===== config.mk =====
export PLATFORM = asap7
export DESIGN_NAME = fnd_scan_driver
export DESIGN_NICKNAME = d
export VERILOG_FILES = /design/src/rtl/fnd_pkg.sv /design/src/rtl/bin2bcd_seq.sv /design/src/rtl/fnd_scan_driver.sv
export SDC_FILE = /design/constraint.sdc
export NUM_CORES = 1
export LEC_CHECK = 0
export BUFFER_PORTS_ARGS = -buffer_cell BUFx3_ASAP7_75t_R
export CAP_MARGIN = 20
export CORE_MARGIN = 2
export CORE_UTILIZATION = 46
export CORNER = TC
export CTS_CLUSTER_SIZE = 24
export DETAILED_ROUTE_END_ITERATION = 10
export PLACE_DENSITY = 0.78
export SLEW_MARGIN = 20
export SYNTH_ARGS = -nofsm -noshare
export SYNTH_HDL_FRONTEND = slang
export SYNTH_SLANG_ARGS = --single-unit

===== constraint.sdc =====
# times in ps, capacitances in fF
create_clock -name i_clk -period 280 [get_ports i_clk]
set_clock_uncertainty 5 [all_clocks]
set_input_delay 0 -clock i_clk [delete_from_list [all_inputs] [get_ports i_clk]]
set_output_delay 0 -clock i_clk [all_outputs]
set_load 2 [all_outputs]

===== src/rtl/fnd_pkg.sv =====
// Shared types and helpers for the 7-segment scan driver.
// Holds the conversion FSM states and the saturation-limit helper.
package fnd_pkg;

  typedef logic [3:0] bcd_t;

  typedef enum logic [1:0] {
    IDLE,
    SHIFT,
    COMMIT
  } conv_state_t;

  localparam logic [7:0] DIGITS_OFF = 8'hFF;

  function automatic logic [31:0] pow10(input int n);
    logic [31:0] r;
    r = 32'd1;
    for (int i = 0; i < n; i++) r = r * 32'd10;
    return r;
  endfunction

endpackage


===== src/rtl/bin2bcd_seq.sv =====
// Sequential double-dabble binary to BCD converter.
// One add-3-then-shift step per clock, one commit cycle at the end.
module bin2bcd_seq
  import fnd_pkg::*;
#(
  parameter int BIN_W    = 14,
  parameter int N_DIGITS = 4
) (
  input  logic                  clk,
  input  logic                  rst_n,
  input  logic                  start,
  input  logic [BIN_W-1:0]      bin,
  output logic                  busy,
  output logic                  done,
  output logic [4*N_DIGITS-1:0] bcd
);

  localparam int SW = 4 * (N_DIGITS + 1);
  localparam int CW = $clog2(BIN_W + 1);

  conv_state_t state, nxt;
  logic [BIN_W-1:0]    sr;
  logic [SW-1:0]       acc;
  logic [SW-1:0]       adj;
  logic [SW+BIN_W-1:0] sh;
  logic [CW-1:0]       cnt;

  // state register
  always_ff @(posedge clk or negedge rst_n) begin
    if (!rst_n) state <= IDLE;
    else        state <= nxt;
  end

  // next-state logic
  always_comb begin
    nxt = state;
    unique case (state)
      IDLE:    if (start) nxt = SHIFT;
      SHIFT:   if (cnt == CW'(BIN_W - 1)) nxt = COMMIT;
      COMMIT:  nxt = IDLE;
      default: nxt = IDLE;
    endcase
  end

  // add 3 to every digit >= 5, then shift the whole scratch left
  always_comb begin
    adj = acc;
    for (int i = 0; i <= N_DIGITS; i++) begin
      if (acc[4*i +: 4] >= 4'd5) adj[4*i +: 4] = acc[4*i +: 4] + 4'd3;
    end
    sh = {adj, sr} << 1;
  end

  // conversion datapath
  always_ff @(posedge clk or negedge rst_n) begin
    if (!rst_n) begin
      sr  <= '0;
      acc <= '0;
      cnt <= '0;
    end else if (state == IDLE && start) begin
      sr  <= bin;
      acc <= '0;
      cnt <= '0;
    end else if (state == SHIFT) begin
      {acc, sr} <= sh;
      cnt       <= cnt + 1'b1;
    end
  end

  assign busy = (state != IDLE);
  assign done = (state == COMMIT);
  assign bcd  = acc[4*N_DIGITS-1:0];

endmodule


===== src/rtl/fnd_scan_driver.sv =====
// Multiplexed 7-segment feeder: BCD conversion, display regs,
// digit scan with leading-zero blanking and overflow saturation.
module fnd_scan_driver
  import fnd_pkg::*;
#(
  parameter int N_DIGITS    = 4,
  parameter int BIN_W       = 14,
  parameter int REFRESH_DIV = 50000,
  parameter int LZB         = 1
) (
  input  logic                i_clk,
  input  logic                i_rst_n,
  input  logic [BIN_W-1:0]    i_value,
  input  logic                i_load,
  output logic                o_busy,
  output logic                o_ovf,
  output logic [3:0]          o_sel,
  output logic [N_DIGITS-1:0] o_digit_en
);

  localparam int IDX_W = (N_DIGITS > 1) ? $clog2(N_DIGITS) : 1;
  localparam int PRE_W = $clog2(REFRESH_DIV);
  localparam logic [31:0] SAT_LIM = pow10(N_DIGITS) - 32'd1;

  logic                  busy;
  logic                  done;
  logic                  sat;
  logic                  nz;
  logic [4*N_DIGITS-1:0] bcd;
  logic [4*N_DIGITS-1:0] disp;
  bcd_t                  dig [N_DIGITS];
  logic [N_DIGITS-1:0]   blank;
  logic [N_DIGITS-1:0]   en_n;
  logic [PRE_W-1:0]      pre;
  logic [IDX_W-1:0]      idx;

  bin2bcd_seq #(
    .BIN_W   (BIN_W),
    .N_DIGITS(N_DIGITS)
  ) u_conv (
    .clk  (i_clk),
    .rst_n(i_rst_n),
    .start(i_load),
    .bin  (i_value),
    .busy (busy),
    .done (done),
    .bcd  (bcd)
  );

  assign o_busy = busy;

  for (genvar k = 0; k < N_DIGITS; k++) begin : g_dig
    assign dig[k] = disp[4*k +: 4];
  end

  // remember whether the accepted value exceeds the display range
  always_ff @(posedge i_clk or negedge i_rst_n) begin
    if (!i_rst_n)              sat <= 1'b0;
    else if (i_load && !busy)  sat <= 32'(i_value) > SAT_LIM;
  end

  // display regs change only on commit, so the old value stays lit
  always_ff @(posedge i_clk or negedge i_rst_n) begin
    if (!i_rst_n) begin
      disp  <= '0;
      o_ovf <= 1'b0;
    end else if (done) begin
      disp  <= sat ? {N_DIGITS{4'd9}} : bcd;
      o_ovf <= sat;
    end
  end

  // prescaler and digit index, free-running
  always_ff @(posedge i_clk or negedge i_rst_n) begin
    if (!i_rst_n) begin
      pre <= '0;
      idx <= '0;
    end else if (pre == PRE_W'(REFRESH_DIV - 1)) begin
      pre <= '0;
      idx <= (idx == IDX_W'(N_DIGITS - 1)) ? '0 : idx + 1'b1;
    end else begin
      pre <= pre + 1'b1;
    end
  end

  // leading-zero blanking, scanned from the top digit down
  always_comb begin
    nz    = 1'b0;
    blank = '0;
    for (int k = N_DIGITS - 1; k >= 0; k--) begin
      nz       = nz | (dig[k] != 4'd0);
      blank[k] = (LZB != 0) && (k != 0) && !nz;
    end
  end

  // one-hot active-low enable for the current slot
  always_comb begin
    en_n      = DIGITS_OFF[N_DIGITS-1:0];
    en_n[idx] = blank[idx];
  end

  // registered nibble bus and digit enables
  always_ff @(posedge i_clk or negedge i_rst_n) begin
    if (!i_rst_n) begin
      o_sel      <= 4'd0;
      o_digit_en <= DIGITS_OFF[N_DIGITS-1:0];
    end else begin
      o_sel      <= dig[idx];
      o_digit_en <= en_n;
    end
  end

endmodule

===== asap7_excerpts/config.mk =====
# From asap7/config.mk (excerpt)
# A value set with ?= is a default, which the design's own settings replace.
export DONT_USE_CELLS          = *x1p*_ASAP7* *xp*_ASAP7*
export DONT_USE_CELLS          += SDF* ICG*
export PLACE_DENSITY ?= 0.60
export MIN_ROUTING_LAYER       ?= M2
export MIN_CLK_ROUTING_LAYER   ?= M4
export MAX_ROUTING_LAYER       ?= M7

===== asap7_excerpts/tech.lef =====
# From asap7/lef/asap7_tech_1x_201209.lef (excerpt)
LAYER M1
  TYPE ROUTING ;
  DIRECTION VERTICAL ;
  PITCH 0.036 ;
  WIDTH 0.018 ;
END M1
LAYER M2
  TYPE ROUTING ;
  DIRECTION HORIZONTAL ;
  WIDTH 0.018 ;
  PITCH 0.045 0.036 ;
END M2
LAYER M3
  TYPE ROUTING ;
  DIRECTION VERTICAL ;
  PITCH 0.036 ;
  WIDTH 0.018 ;
END M3
LAYER M4
  TYPE ROUTING ;
  DIRECTION HORIZONTAL ;
  PITCH 0.048 ;
  WIDTH 0.024 ;
END M4
LAYER M5
  TYPE ROUTING ;
  DIRECTION VERTICAL ;
  PITCH 0.048 ;
  WIDTH 0.024 ;
END M5
LAYER M6
  TYPE ROUTING ;
  DIRECTION HORIZONTAL ;
  PITCH 0.064 ;
  WIDTH 0.032 ;
END M6
LAYER M7
  TYPE ROUTING ;
  DIRECTION VERTICAL ;
  PITCH 0.064 ;
  WIDTH 0.032 ;
  TYPE ROUTING ;
  DIRECTION VERTICAL ;
END M7
# From asap7/lef/asap7sc7p5t_28_R_1x_220121a.lef (excerpt)
SITE asap7sc7p5t
  CLASS CORE ;
  SIZE 0.054 BY 0.270 ;
END asap7sc7p5t

===== asap7_excerpts/setRC.tcl =====
# From asap7/setRC.tcl (excerpt)
# Resistance in kohm and capacitance in fF, per um of wire. Final timing uses extracted values instead.
set_layer_rc -layer M2 -resistance 4.62311E-02 -capacitance 1.84542E-01
set_layer_rc -layer M3 -resistance 3.63251E-02 -capacitance 1.53955E-01
set_layer_rc -layer M4 -resistance 2.03083E-02 -capacitance 1.89434E-01
set_layer_rc -layer M5 -resistance 1.93005E-02 -capacitance 1.71593E-01
set_layer_rc -layer M6 -resistance 1.18619E-02 -capacitance 1.76146E-01
set_layer_rc -layer M7 -resistance 1.25311E-02 -capacitance 1.47030E-01
set_wire_rc -signal -resistance 3.23151E-02 -capacitance 1.73323E-01
set_wire_rc -clock -resistance 5.13971E-02 -capacitance 1.44549E-01

===== asap7_excerpts/cells.lib =====
/* Excerpt of the cell library that the flow read, with its values unchanged. Cells: for some kinds
   of gate, the type with the most total area after synthesis of run 1. Some cells of the worst
   setup path after layout of run 1 are included. Some of that path's arcs have their delay table,
   with only the index points near the path's slews and loads. Where several tables fit an arc's
   edges, the slowest sets its delay; tables that set no delay on this path are left out. All files
   have the units and conditions of the first. Other cells, attributes and tables are omitted. */
/* asap7/lib/NLDM/asap7sc7p5t_AO_RVT_TT_nldm_211120.lib.gz */
library (asap7sc7p5t_AO_RVT_TT_nldm_211120) {
  delay_model : table_lookup;
  capacitive_load_unit (1,ff);
  leakage_power_unit : "1pW";
  time_unit : "1ps";
  voltage_unit : "1V";
  input_threshold_pct_fall : 50;
  input_threshold_pct_rise : 50;
  nom_temperature : 25;
  nom_voltage : 0.7;
  output_threshold_pct_fall : 50;
  output_threshold_pct_rise : 50;
  slew_lower_threshold_pct_fall : 10;
  slew_lower_threshold_pct_rise : 10;
  slew_upper_threshold_pct_fall : 90;
  slew_upper_threshold_pct_rise : 90;
  operating_conditions (PVT_0P7V_25C) {
    process : 1;
    temperature : 25;
    voltage : 0.7;
  }
  lu_table_template (delay_template_7x7_x1) {
    variable_1 : input_net_transition;
    variable_2 : total_output_net_capacitance;
  }
  cell (AO21x1_ASAP7_75t_R) {
    area : 0.08748;
    leakage_power () {
      value : 121.333;
    }
    pin (Y) {
      direction : output;
      function : "(A1 * A2) + (B)";
      max_capacitance : 46.08;
    }
    pin (A1) {
      direction : input;
      capacitance : 0.556025;
    }
    pin (A2) {
      direction : input;
      capacitance : 0.57002;
    }
    pin (B) {
      direction : input;
      capacitance : 0.570737;
    }
  }
  cell (AO32x1_ASAP7_75t_R) {
    area : 0.11664;
    pin (Y) {
      direction : output;
      function : "(A1 * A2 * A3) + (B1 * B2)";
      max_capacitance : 46.08;
      timing () {
        related_pin : "B1";
        timing_sense : positive_unate;
        timing_type : combinational;
        when : "(A1 * A2 * !A3 * B2)";
        cell_rise (delay_template_7x7_x1) {
          index_1 ("40, 80");
          index_2 ("0.72, 1.44");
          values ( \
            "33.0769, 37.0781", \
            "40.7469, 44.8893" \
          );
        }
      }
    }
    pin (A1) {
      direction : input;
      capacitance : 0.502399;
    }
    pin (A2) {
      direction : input;
      capacitance : 0.416872;
    }
    pin (A3) {
      direction : input;
      capacitance : 0.465327;
    }
    pin (B1) {
      direction : input;
      capacitance : 0.443051;
    }
    pin (B2) {
      direction : input;
      capacitance : 0.401133;
    }
  }
}
/* asap7/lib/NLDM/asap7sc7p5t_INVBUF_RVT_TT_nldm_220122.lib.gz */
library (asap7sc7p5t_INVBUF_RVT_TT_nldm_211120) {
  lu_table_template (delay_template_7x7_x1) {
    variable_1 : input_net_transition;
    variable_2 : total_output_net_capacitance;
  }
  cell (BUFx3_ASAP7_75t_R) {
    area : 0.08748;
    pin (Y) {
      direction : output;
      function : "A";
      max_capacitance : 92.16;
      timing () {
        related_pin : "A";
        timing_sense : positive_unate;
        timing_type : combinational;
        cell_rise (delay_template_7x7_x1) {
          index_1 ("20, 40, 80, 160");
          index_2 ("2.88, 5.76, 11.52, 23.04, 46.08");
          values ( \
            "22.7706, 26.961, 34.7612, 50.1283, 80.6707", \
            "28.069, 32.3295, 40.228, 55.5787, 85.9752", \
            "35.2581, 39.5581, 47.4627, 62.842, 93.3083", \
            "44.8229, 49.3642, 57.2867, 72.6131, 103.187" \
          );
        }
      }
    }
    pin (A) {
      direction : input;
      capacitance : 0.62959;
    }
  }
  cell (INVx1_ASAP7_75t_R) {
    area : 0.04374;
    leakage_power () {
      value : 51.1588;
    }
    pin (Y) {
      direction : output;
      function : "!A";
      max_capacitance : 46.08;
    }
    pin (A) {
      direction : input;
      capacitance : 0.619928;
    }
  }
}
/* asap7/lib/NLDM/asap7sc7p5t_OA_RVT_TT_nldm_211120.lib.gz */
library (asap7sc7p5t_OA_RVT_TT_nldm_211120) {
  cell (OAI21x1_ASAP7_75t_R) {
    area : 0.11664;
    leakage_power () {
      value : 140.085;
    }
    pin (Y) {
      direction : output;
      function : "(!A1 * !A2) + (!B)";
      max_capacitance : 46.08;
    }
    pin (A1) {
      direction : input;
      capacitance : 1.1124;
    }
    pin (A2) {
      direction : input;
      capacitance : 0.952497;
    }
    pin (B) {
      direction : input;
      capacitance : 1.25069;
    }
  }
}
/* asap7/lib/NLDM/asap7sc7p5t_SEQ_RVT_TT_nldm_220123.lib */
library (asap7sc7p5t_SEQ_RVT_TT_nldm_220123) {
  lu_table_template (delay_template_7x7) {
    variable_1 : input_net_transition;
    variable_2 : total_output_net_capacitance;
  }
  cell (DFFASRHQNx1_ASAP7_75t_R) {
    area : 0.37908;
    leakage_power () {
      value : 288.555;
    }
    pin (QN) {
      direction : output;
      function : "IQN";
      max_capacitance : 46.08;
      timing () {
        related_pin : "CLK";
        timing_sense : non_unate;
        timing_type : rising_edge;
        cell_rise (delay_template_7x7) {
          index_1 ("20, 40");
          index_2 ("2.88, 5.76");
          values ( \
            "70.0939, 84.197", \
            "75.668, 89.7751" \
          );
        }
      }
    }
    pin (CLK) {
      direction : input;
      capacitance : 0.462899;
    }
    pin (D) {
      direction : input;
      capacitance : 0.561679;
    }
    pin (RESETN) {
      direction : input;
      capacitance : 0.73979;
    }
    pin (SETN) {
      direction : input;
      capacitance : 1.07945;
    }
    ff (IQN,IQNN) {
      clear : "!SETN";
      clocked_on : "CLK";
      next_state : "!D";
      preset : "!RESETN";
    }
  }
}
/* asap7/lib/NLDM/asap7sc7p5t_SIMPLE_RVT_TT_nldm_211120.lib.gz */
library (asap7sc7p5t_SIMPLE_RVT_TT_nldm_211120) {
  lu_table_template (delay_template_7x7_x1) {
    variable_1 : input_net_transition;
    variable_2 : total_output_net_capacitance;
  }
  cell (AND3x1_ASAP7_75t_R) {
    area : 0.08748;
    pin (Y) {
      direction : output;
      function : "(A * B * C)";
      max_capacitance : 46.08;
      timing () {
        related_pin : "A";
        timing_sense : positive_unate;
        timing_type : combinational;
        cell_rise (delay_template_7x7_x1) {
          index_1 ("10, 20, 40, 80");
          index_2 ("1.44, 2.88, 5.76");
          values ( \
            "27.0287, 33.423, 45.264", \
            "29.7847, 36.242, 48.0587", \
            "34.7693, 41.3084, 53.1461", \
            "41.366, 47.9587, 60.032" \
          );
        }
      }
    }
    pin (A) {
      direction : input;
      capacitance : 0.589755;
    }
    pin (B) {
      direction : input;
      capacitance : 0.553015;
    }
    pin (C) {
      direction : input;
      capacitance : 0.55229;
    }
  }
}

Word level (Yosys, flattened, before mapping):

Index checks and enable logic that the tools add are counted.

* bits in registers: 84
* bits in latches: 0
* memory bits (writable): 0
* memory bits (read-only): 0
* input port bits: 17
* output and inout bits: 10
* logic and storage cells: 78
* memories kept: 0

* $add $sub $neg: 8
* multipliers: 0
* divide/modulo/power cells: 0
* magnitude comparators: 9
* equal/unequal tests: 7
* shift operators: 0
* multiplexer cells: 24
* bitwise logic cells: 5
* reduce and logical (&&, ||, !) cells: 14

Operators by type and width (number)
* $mux W20: 2
* $mux W16: 2
* $mux W4: 8
* $mux W14: 2
* $ge A4 B3 Y1 const B: 5
* $add A16 B1 Y16 const B: 1
* $add A4 B2 Y4 const B: 4
* $eq A16 B16 Y1 const B: 1
* $gt A14 B14 Y1 const B: 1
* $reduce_bool A4 Y1: 3
* $bmux W4 S2: 1
* $mux W2: 3
* $add A4 B1 Y4 const B: 1
* $eq A2 B2 Y1 const B: 2
* $eq A4 B4 Y1 const B: 1
* $logic_not A1 Y1: 4
* $not A4 Y4: 1
* $or A4 B4 Y4: 1
* $pmux W2 S2: 1
* $reduce_bool A2 Y1: 2
* $add A3 B2 Y3 const B: 1
* $ge A3 B3 Y1 const B: 1
* $logic_and A1 B1 Y1: 3
* $lt A2 B3 Y1 const B: 1
* other kinds (13): 15

Logic depth before layout (Yosys ltp):

Gate-level depths: netlist of run 1.

* depth after elaboration: 7
* depth in mapped cells: 7
* mapped depth without buffers: 4

Hierarchy:

A second synthesis of run 1 with hierarchy kept.

* cell total of the unflattened synthesis: 386
* area total of the unflattened synthesis: 57.999 µm²

Modules (own cells, without submodules)
* fnd_scan_driver: times used 1, cells an instance 200, area each 30.341 µm², sequential area each 16.680 µm²
* bin2bcd_seq: times used 1, cells an instance 186, area each 27.658 µm², sequential area each 13.647 µm²

Worst setup path after synthesis of run 1:

Ideal clock, no wire load.

* path kind: reg-to-reg
* from: register pre[1]
* to: register pre[13]
* library setup time: 18.9 ps
* arrival: 273.2 ps
* data required time: 256.1 ps
* path slack: -17.1 ps
* stages on the path, launching flop included: 6
* path buffers: 1
* period minus slack after synthesis: 297.1 ps
* cells stage by stage: DFFASRHQNx1 -> OR5x1 -> OR4x1 -> BUFx6f -> OR3x1 -> XOR2x2

* cells in the longest elaborated chain, start to end: 2
* elaborated cells on any way between the ends: 3
* those cells by class: add/sub (1); eq/ne (1); mux (1)

RTL lines
* from (decl): RTL line fnd_scan_driver.sv:34 `logic [PRE_W-1:0] pre;`
* from (signal assigned): RTL line fnd_scan_driver.sv:82 `pre <= pre + 1'b1;`
* $add A16 B1 Y16 / $eq A16 B16 Y1 (equally long branches): RTL line fnd_scan_driver.sv:82, fnd_scan_driver.sv:78
* $mux W16 *: RTL line fnd_scan_driver.sv:78 `end else if (pre == PRE_W'(REFRESH_DIV - 1)) begin`

Mark *: on every way between the ends. The rest lies on a longest branch, timed or not.
A chain may end at the register's enable or synchronous reset.

Worst setup path after layout of run 1:

* from: register u_conv.state[1]
* to: register u_conv.sr[11]

* cells in the longest elaborated chain, start to end: 3
* elaborated cells on any way between the ends: 5
* those cells by class: eq/ne (1); mux (1); reduce/logical (3)

RTL lines
* from (decl): RTL line bin2bcd_seq.sv:21 `conv_state_t state, nxt;`
* from (signal assigned): RTL line bin2bcd_seq.sv:31 `else state <= nxt;`
* $logic_not A2 Y1: RTL line bin2bcd_seq.sv:60 `end else if (state == IDLE && start) begin`
* $logic_and A1 B1 Y1: RTL line bin2bcd_seq.sv:60
* $mux W14 / $reduce_bool A2 Y1 (equally long branches)
* to (signal assigned): RTL line bin2bcd_seq.sv:61 `sr <= bin;`
* to (signal assigned): RTL line bin2bcd_seq.sv:65 `{acc, sr} <= sh;`
* to (decl): RTL line bin2bcd_seq.sv:22 `logic [BIN_W-1:0] sr;`

Parallel ways exist; a longest one is shown, timed or not.

Use of the excerpt's cells after synthesis of run 1:

Instances and area
* DFFASRHQNx1: number 80, area 30.326 µm²
* AO21x1: number 38, area 3.324 µm²
* OAI21x1: number 22, area 2.566 µm²
* INVx1: number 50, area 2.187 µm²
* AO32x1: number 16, area 1.866 µm²
* AND3x1: number 19, area 1.662 µm²
* types not in the excerpt (22): number 154, area 15.630 µm²
* all cells: number 379, area 57.562 µm²

Slew, load and delay along the final worst setup path of run 1:

Extracted parasitics: loads include the wires, and delays are computed at the effective capacitance, not at the whole load.

* path kind: reg-to-reg
* clock arrival at the launching flip-flop: 63.7 ps

Arcs
* DFFASRHQNx1: pins CLK -> QN, edge in and out rise -> rise, wire delay to the input 0.0 ps, slew at the input 24.7 ps, output load 3.43 fF, cell delay 74.0 ps
* BUFx3: pins A -> Y, edge in and out rise -> rise, wire delay to the input 0.2 ps, slew at the input 44.7 ps, output load 9.86 fF, cell delay 37.7 ps
* AND3x1: pins A -> Y, edge in and out rise -> rise, wire delay to the input 0.7 ps, slew at the input 35.9 ps, output load 1.55 fF, cell delay 34.2 ps
* BUFx3: pins A -> Y, edge in and out rise -> rise, wire delay to the input 0.0 ps, slew at the input 20.7 ps, output load 12.55 fF, cell delay 35.1 ps
* AO32x1: pins B1 -> Y, edge in and out rise -> rise, wire delay to the input 2.1 ps, slew at the input 43.8 ps, output load 0.76 fF, cell delay 34.0 ps
* BUFx2: pins A -> Y, edge in and out rise -> rise, wire delay to the input 0.1 ps, slew at the input 14.8 ps, output load 0.71 fF, cell delay 18.8 ps
* AO21x1: pins B -> Y, edge in and out rise -> rise, wire delay to the input 0.1 ps, slew at the input 7.6 ps, output load 1.09 fF, cell delay 16.2 ps

* arrival: 317.0 ps
* data required time: 322.4 ps
* path slack: 5.4 ps

==> results.sh, run 1 <==
export IMPL_timing_hold_ws_ps=8.21
export IMPL_dieArea_um2=231
export IMPL_avgViaCountPerCell=6.51
export IMPL_worstSetupPathType="flip-flop to flip-flop"
export IMPL_cellPowerDensity_nw_per_um2=17400
export IMPL_layout_cells_non_filler=635
export IMPL_dp_cells=563
export IMPL_crit_chain="BUFx3 > AND3x1 > BUFx3 > AO32x1 > BUFx2 > AO21x1"
export IMPL_nets=567
export IMPL_port_buffers=26
export IMPL_dpl_cell_area_um2=65.9
export IMPL_slowest_delay_ps=74
export IMPL_crit_required_ps=322
export IMPL_finalPower_mw=1.25
export IMPL_drive_above_1_share=0.292
export IMPL_drt_iter0_drc=142
export IMPL_rsz0062_at_grt="false"
export IMPL_leakage_nw=51.3
export IMPL_r2r_start="u_conv.state[1]"
export IMPL_synth_seq_cells=80
export IMPL_utilization=0.597
export IMPL_ys_types=28
export IMPL_clk_latency_ps=65
export IMPL_fmax_mhz=3640
export IMPL_fp_dieH_um=15.2
export IMPL_critPathMaxFanout=19
export IMPL_start_util=0.479
export IMPL_crit_path_end_kind="flip-flop"
export IMPL_wirelength_mm=1.05
export IMPL_vdd_ir_drop_max_v=0.00749
export IMPL_cts_made_buffers=9
export IMPL_die_w_um=15.2
export IMPL_wl_m3_um=547
export IMPL_fp_coreArea_um2=120
export IMPL_tns_ps=0
export IMPL_grt_pass1_vias=3768
export IMPL_clock_sink_count=80
export IMPL_cts_tree="built"
export IMPL_fin_crit_ps=275
export IMPL_worst_pin_slew_ps=108
export IMPL_wl_m4_um=116
export IMPL_synthesis_area_um2=57.6
export IMPL_cts_path_max_buffers=2
export IMPL_synth_area_leader_cell="DFFASRHQNx1"
export IMPL_grt_pass1_wl_mm=1.76
export IMPL_gp_congestion=0.539
export IMPL_ios=27
export IMPL_yosysSeqAreaShare=0.527
export IMPL_clk_transition_reported_paths_ps=25
export IMPL_fin_crit_sh=0.981
export IMPL_synthCells=379
export IMPL_layout_common_cells="DFFASRHQNx1, TIEHIx1, BUFx2, INVx1, BUFx3"
export IMPL_critPathArrivalTime_ps=317
export IMPL_grt_total_usage=0.0573
export IMPL_dr_pass1_iters=4
export IMPL_clock_root_buffer="BUFx4"
export IMPL_vias=4135
export IMPL_critical_path_startpoint="u_conv.state[1]"
export IMPL_setup_viol=0
export IMPL_syn_avg_cell_area_um2=0.152
export IMPL_maxCapViolCount=0
export IMPL_crit_slowest_cell="DFFASRHQNx1"
export IMPL_overflow=0
export IMPL_syn_to_final_growth_pct=24.5
export IMPL_routedWlPerCell_um=1.65
export IMPL_dp_slack_ps=6.68
export IMPL_synth_top_area_frac=0.527
export IMPL_path_common_cell="BUFx3"
export IMPL_final_cell_area_um2=71.7
export IMPL_hold_class="primary input to flip-flop"
export IMPL_n_antenna_cell=0
export IMPL_status="finished, final reports clean"
export IMPL_m2_length_um=361
export IMPL_postRouteAntennaNets=0
export IMPL_relSlewSlack=0.663
export IMPL_drc=0
export IMPL_grt_max_degree=77
export IMPL_finalHoldViolCount=0
export IMPL_drv_slew=0
export IMPL_cp_start_kind="flip-flop"
export IMPL_worstHoldStart="i_value[10]"
export IMPL_core_rowCount=40
export IMPL_cts_htree_levels=3
export IMPL_synth_warning_count=1
export IMPL_synth_area_leaders="DFFASRHQNx1, AO21x1, OAI21x1, INVx1, OR3x1"
export IMPL_dp_hpwl_um=706
export IMPL_setup_ws_ps=5.44
[worst max-delay path, delay by kind of cell (launching register included)]
family | cells | cell delay [ps]
buffers and inverters | 3 | 92
DFF | 1 | 74
AOI/OAI and AO/OA | 2 | 50
and+or+nand+nor | 1 | 34
[flip-flops by register name, indices dropped and copies added (netlist names)]
name          count
o_digit_en        4
u_conv.sr        14
pre              16
u_conv.cnt        4
disp             16
o_ovf             1
sat               1
o_sel             4
u_conv.state      2
idx               2
u_conv.acc       16
[worst paths after layout]
kind                       slack, ps             to  cells past startpoint
max in group asynchronous        179   u_conv.sr[6]                      8
min in group asynchronous          9  o_digit_en[1]                      7
max                                5  u_conv.sr[11]                      6
min reg2reg                       51  u_conv.acc[0]                      1
min                                8            sat                      5
max reg2reg                        5  u_conv.sr[11]                      6
[layout make-up]
type                    instances  area [um^2]
tie cells                      80         3.50
clock buffers                  12         1.27
well taps                      80         2.33
repair buffers                105         8.56
inverters                      50         2.19
clock inverters                 4        0.335
flip-flops and latches         80         30.3
multi-input cells             224         23.2
fillers                       562         48.4
[Yosys cell counts]
cell and count:
OAI22x1 4, AO21x1 38, OA21x2 8, XOR2x2 7, AO32x1 16, INVx1 50
AO221x1 1, DFFASRHQNx1 80, NOR2x1 8, OR4x1 8, OA211x2 10, OR3x1 22
OR5x1 3, AO22x1 1, BUFx2 23, NAND2x1 19, AND2x2 7, XNOR2x2 5
OR2x2 4, NAND3x1 2, AND3x1 19, NOR3x1 1, AND5x1 3, AND4x1 8
AOI21x1 8, OAI21x1 22, BUFx6f 1, TIEHIx1 1
[cells by family after synthesis]
family / Yosys count / synth area share
AOI/OAI and AO/OA: 108 / 0.200
and+or+nand+nor: 104 / 0.169
other: 1 / 0.000760
buffers and inverters: 74 / 0.0697
DFF: 80 / 0.527
xor gates and xnor gates: 12 / 0.0334
[per-layer routing]
| layer | global-route usage | vias to the layer above | part of all wire |
|---|---|---|---|
| M7 | 0 | - | 0 |
| M6 | 0 | 0 | 0.0019 |
| M5 | 0.0158 | 2 | 0.016 |
| M1 | - | 1578 | - |
| M2 | 0.124 | 2279 | 0.35 |
| M3 | 0.118 | 256 | 0.52 |
| M4 | 0.0219 | 20 | 0.11 |
[report_power, final]
part           internal, mW  switching (mW)  leakage (nW)
logic                 0.276           0.242          36.6
clock network        0.0865           0.119          1.90
registers             0.419           0.107          12.8
[what timing repair did]
item / 4_1_cts / 5_1_grt
hold buffers: 52 / 2
setup endpoints to repair: 0 / 5
hold endpoints to repair: 98 / 2
setup buffers: 0 / 2
(Power assumes the default switching activity.)
==> inputs of run 2 (changes only) <==
--- a/config.mk
+++ b/config.mk
@@ -7,6 +7,7 @@
 export LEC_CHECK = 0
 export BUFFER_PORTS_ARGS = -buffer_cell BUFx3_ASAP7_75t_R
 export CAP_MARGIN = 20
+export CORE_ASPECT_RATIO = 0.6
 export CORE_MARGIN = 2
 export CORE_UTILIZATION = 46
 export CORNER = TC
@@ -16,4 +17,6 @@
 export SLEW_MARGIN = 20
 export SYNTH_ARGS = -nofsm -noshare
 export SYNTH_HDL_FRONTEND = slang
+export SYNTH_HIERARCHICAL = 1
+export SYNTH_MINIMUM_KEEP_SIZE = 0
 export SYNTH_SLANG_ARGS = --single-unit
==> results.sh, run 2 <==
export IMPL_grt_max_degree=49
export IMPL_cts_tree="built"
export IMPL_vdd_ir_drop_max_v=0.00462
export IMPL_synth_area_leader_cell="DFFASRHQNx1"
export IMPL_hold_class="primary input to flip-flop"
export IMPL_drc=0
export IMPL_cts_made_buffers=9
export IMPL_drive_above_1_share=0.303
export IMPL_critical_path_buf_inv_count=3
export IMPL_yosysSeqAreaShare=0.523
export IMPL_clockPowerShare=0.180
export IMPL_fin_crit_ps=276
export IMPL_dr_pass1_iters=5
export IMPL_synthCells=386
export IMPL_drv_slew=0
export IMPL_dp_hpwl_um=793
export IMPL_rsz0062_at_grt="false"
export IMPL_yosys_top_cells_count="DFFASRHQNx1, INVx1, AO21x1"
export IMPL_sequentialPowerShare=0.396
export IMPL_clock_root_buffer="BUFx4"
export IMPL_yosysMostFrequentCell="DFFASRHQNx1"
export IMPL_top_regs="disp x16, pre x16, u_conv/acc x16"
export IMPL_core_rowCount=31
export IMPL_final_cell_area_um2=71.2
export IMPL_fin_crit_sh=0.987
export IMPL_finalPower_mw=1.25
export IMPL_p_sw_uw=444
export IMPL_dpl_cell_area_um2=65.2
export IMPL_syn_avg_cell_area_um2=0.150
export IMPL_crit_path_end_kind="flip-flop"
export IMPL_start_util=0.481
export IMPL_synth_area_leaders="DFFASRHQNx1, AO21x1, INVx1, AO32x1, AND3x1"
export IMPL_status="finished, final reports clean"
export IMPL_ys_types=33
export IMPL_layout_common_cells="DFFASRHQNx1, TIEHIx1, INVx1, BUFx2, BUFx3"
export IMPL_syn_to_final_growth_pct=22.7
export IMPL_intPower_uw=804
export IMPL_synth_seq_cells=80
export IMPL_routedWlPerCell_um=1.87
export IMPL_cellPowerDensity_nw_per_um2=17500
export IMPL_crit_required_ps=336
export IMPL_fp_coreArea_um2=121
export IMPL_relSlewSlack=0.268
export IMPL_path_common_cell="BUFx2"
export IMPL_drt_iter0_drc=128
export IMPL_postRouteAntennaNets=0
export IMPL_grt_total_usage=0.0611
export IMPL_clk_latency_ps=65
export IMPL_fp_dieH_um=12.7
export IMPL_dieArea_um2=235
export IMPL_synth_top_area_frac=0.523
export IMPL_cts_htree_levels=3
export IMPL_synthFlopType="DFFASRHQNx1"
export IMPL_crit_chain="BUFx4f > AND3x4 > AO32x1 > BUFx2 > AO21x1 > BUFx2"
export IMPL_worst_pin_slew_ps=234
export IMPL_cp_start_kind="flip-flop"
export IMPL_die_w_um=18.5
export IMPL_avgViaCountPerCell=7.05
export IMPL_fmax_mhz=3620
export IMPL_layout_cells_non_filler=619
export IMPL_grt_pass1_wl_mm=1.92
export IMPL_clk_transition_reported_paths_ps=25
export IMPL_nets=569
export IMPL_slowest_delay_ps=70
export IMPL_gp_congestion=0.556
export IMPL_crit_family="buffers and inverters"
export IMPL_ys_async_sr_fraction=1.00
export IMPL_ios=27
export IMPL_finalHoldViolCount=0
export IMPL_crit_slowest_cell="DFFASRHQNx1"
export IMPL_overflow=0
export IMPL_leakage_nw=50.7
export IMPL_worstSetupPathType="flip-flop to flip-flop"
export IMPL_n_antenna_cell=0
export IMPL_critPathMaxFanout=37
export IMPL_critPathArrivalTime_ps=332
export IMPL_maxCapViolCount=0
export IMPL_comb_power_share=0.424
export IMPL_dp_cells=548
export IMPL_grt_pass1_vias=3981
export IMPL_switching_share=0.356
export IMPL_setup_viol=0
export IMPL_synth_warning_count=33
export IMPL_cts_path_max_buffers=2
export IMPL_wirelength_mm=1.16
export IMPL_port_buffers=26
export IMPL_clock_sink_count=80
export IMPL_synthesis_area_um2=58.0
export IMPL_vias=4363
run 2: changes by cell type after synthesis, moves of 5 or more:
cell and change:
AO21x2 +6, AO32x1 +5, AOI21x1 -8, BUFx2 -8, INVx1 +24, NAND2x1 -5
OAI21x1 -16
run 2: tightest hold or removal path: stages:
cell	delay, ps
BUFx2	14
BUFx3	18
OAI21x1	10
BUFx6f	25
AO21x1	25
run 2: final timing paths:
path,cells after the start,slack (ps),to,startpoint
setup / recovery,6,4,u_conv/sr[3],u_conv/state[1]
hold / removal,5,8,u_conv/sr[4],i_load
setup reg to reg,6,4,u_conv/sr[3],u_conv/state[1]
hold reg to reg,2,65,u_conv/sr[1],u_conv/sr[1]
max in group asynchronous,5,140,o_digit_en[2],i_rst_n
min in group asynchronous,6,11,pre[10],i_rst_n
run 2: cells by family after synthesis:
| group | synth area share |
|---|---|
| AOI/OAI and AO/OA | 0.199 |
| DFF | 0.523 |
| other | 0.00151 |
| xor gates and xnor gates | 0.0362 |
| and+or+nand+nor | 0.153 |
| buffers and inverters | 0.0877 |
run 2: metrics by stage:
step                hold slack [ps]  worst slack [ps]  setup TNS (ps)   util
finish                         7.64              3.61               0  0.590
global route                   4.99             0.409               0  0.590
floorplan                     -31.7             -12.9           -22.5      -
detailed placement             19.6              2.58               0  0.541
global placement               19.1              7.01               0  0.541
CTS                            4.65              4.04               0  0.589
run 2: layout make-up:
cell class / instances / area (um^2)
clock buffer: 13 / 1.57
clock inverter: 3 / 0.262
fill: 566 / 49.5
inverter: 76 / 3.38
multi-input combinational: 208 / 22.5
sequential: 80 / 30.3
tap: 62 / 1.81
tie: 80 / 3.50
timing repair buffer: 97 / 7.80
run 2: power by group through the flow:
stage | registers [mW] | clock network, mW | logic (mW)
floorplan | 0.486 | 0 | 0.422
global placement | 0.498 | 0 | 0.474
detailed placement | 0.501 | 0 | 0.482
CTS | 0.493 | 0.227 | 0.524
global route | 0.501 | 0.239 | 0.556
finish | 0.494 | 0.224 | 0.530
run 2: repair_timing:
action,CTS,global route
hold buffers,53,0
gates resized for setup,0,2
endpoints found under the hold margin,74,0
pin swaps,0,1
setup endpoints to repair,2,4
setup buffers,1,1
run 2: metal layers:
layer | track usage | up-vias | wire, um
M2 | 0.157 | 2349 | 440
M5 | 0.0119 | 0 | 23
M1 | - | 1597 | -
M4 | 0.0237 | 28 | 176
M7 | 0 | - | 0
M6 | 0 | 0 | 0
M3 | 0.107 | 389 | 515
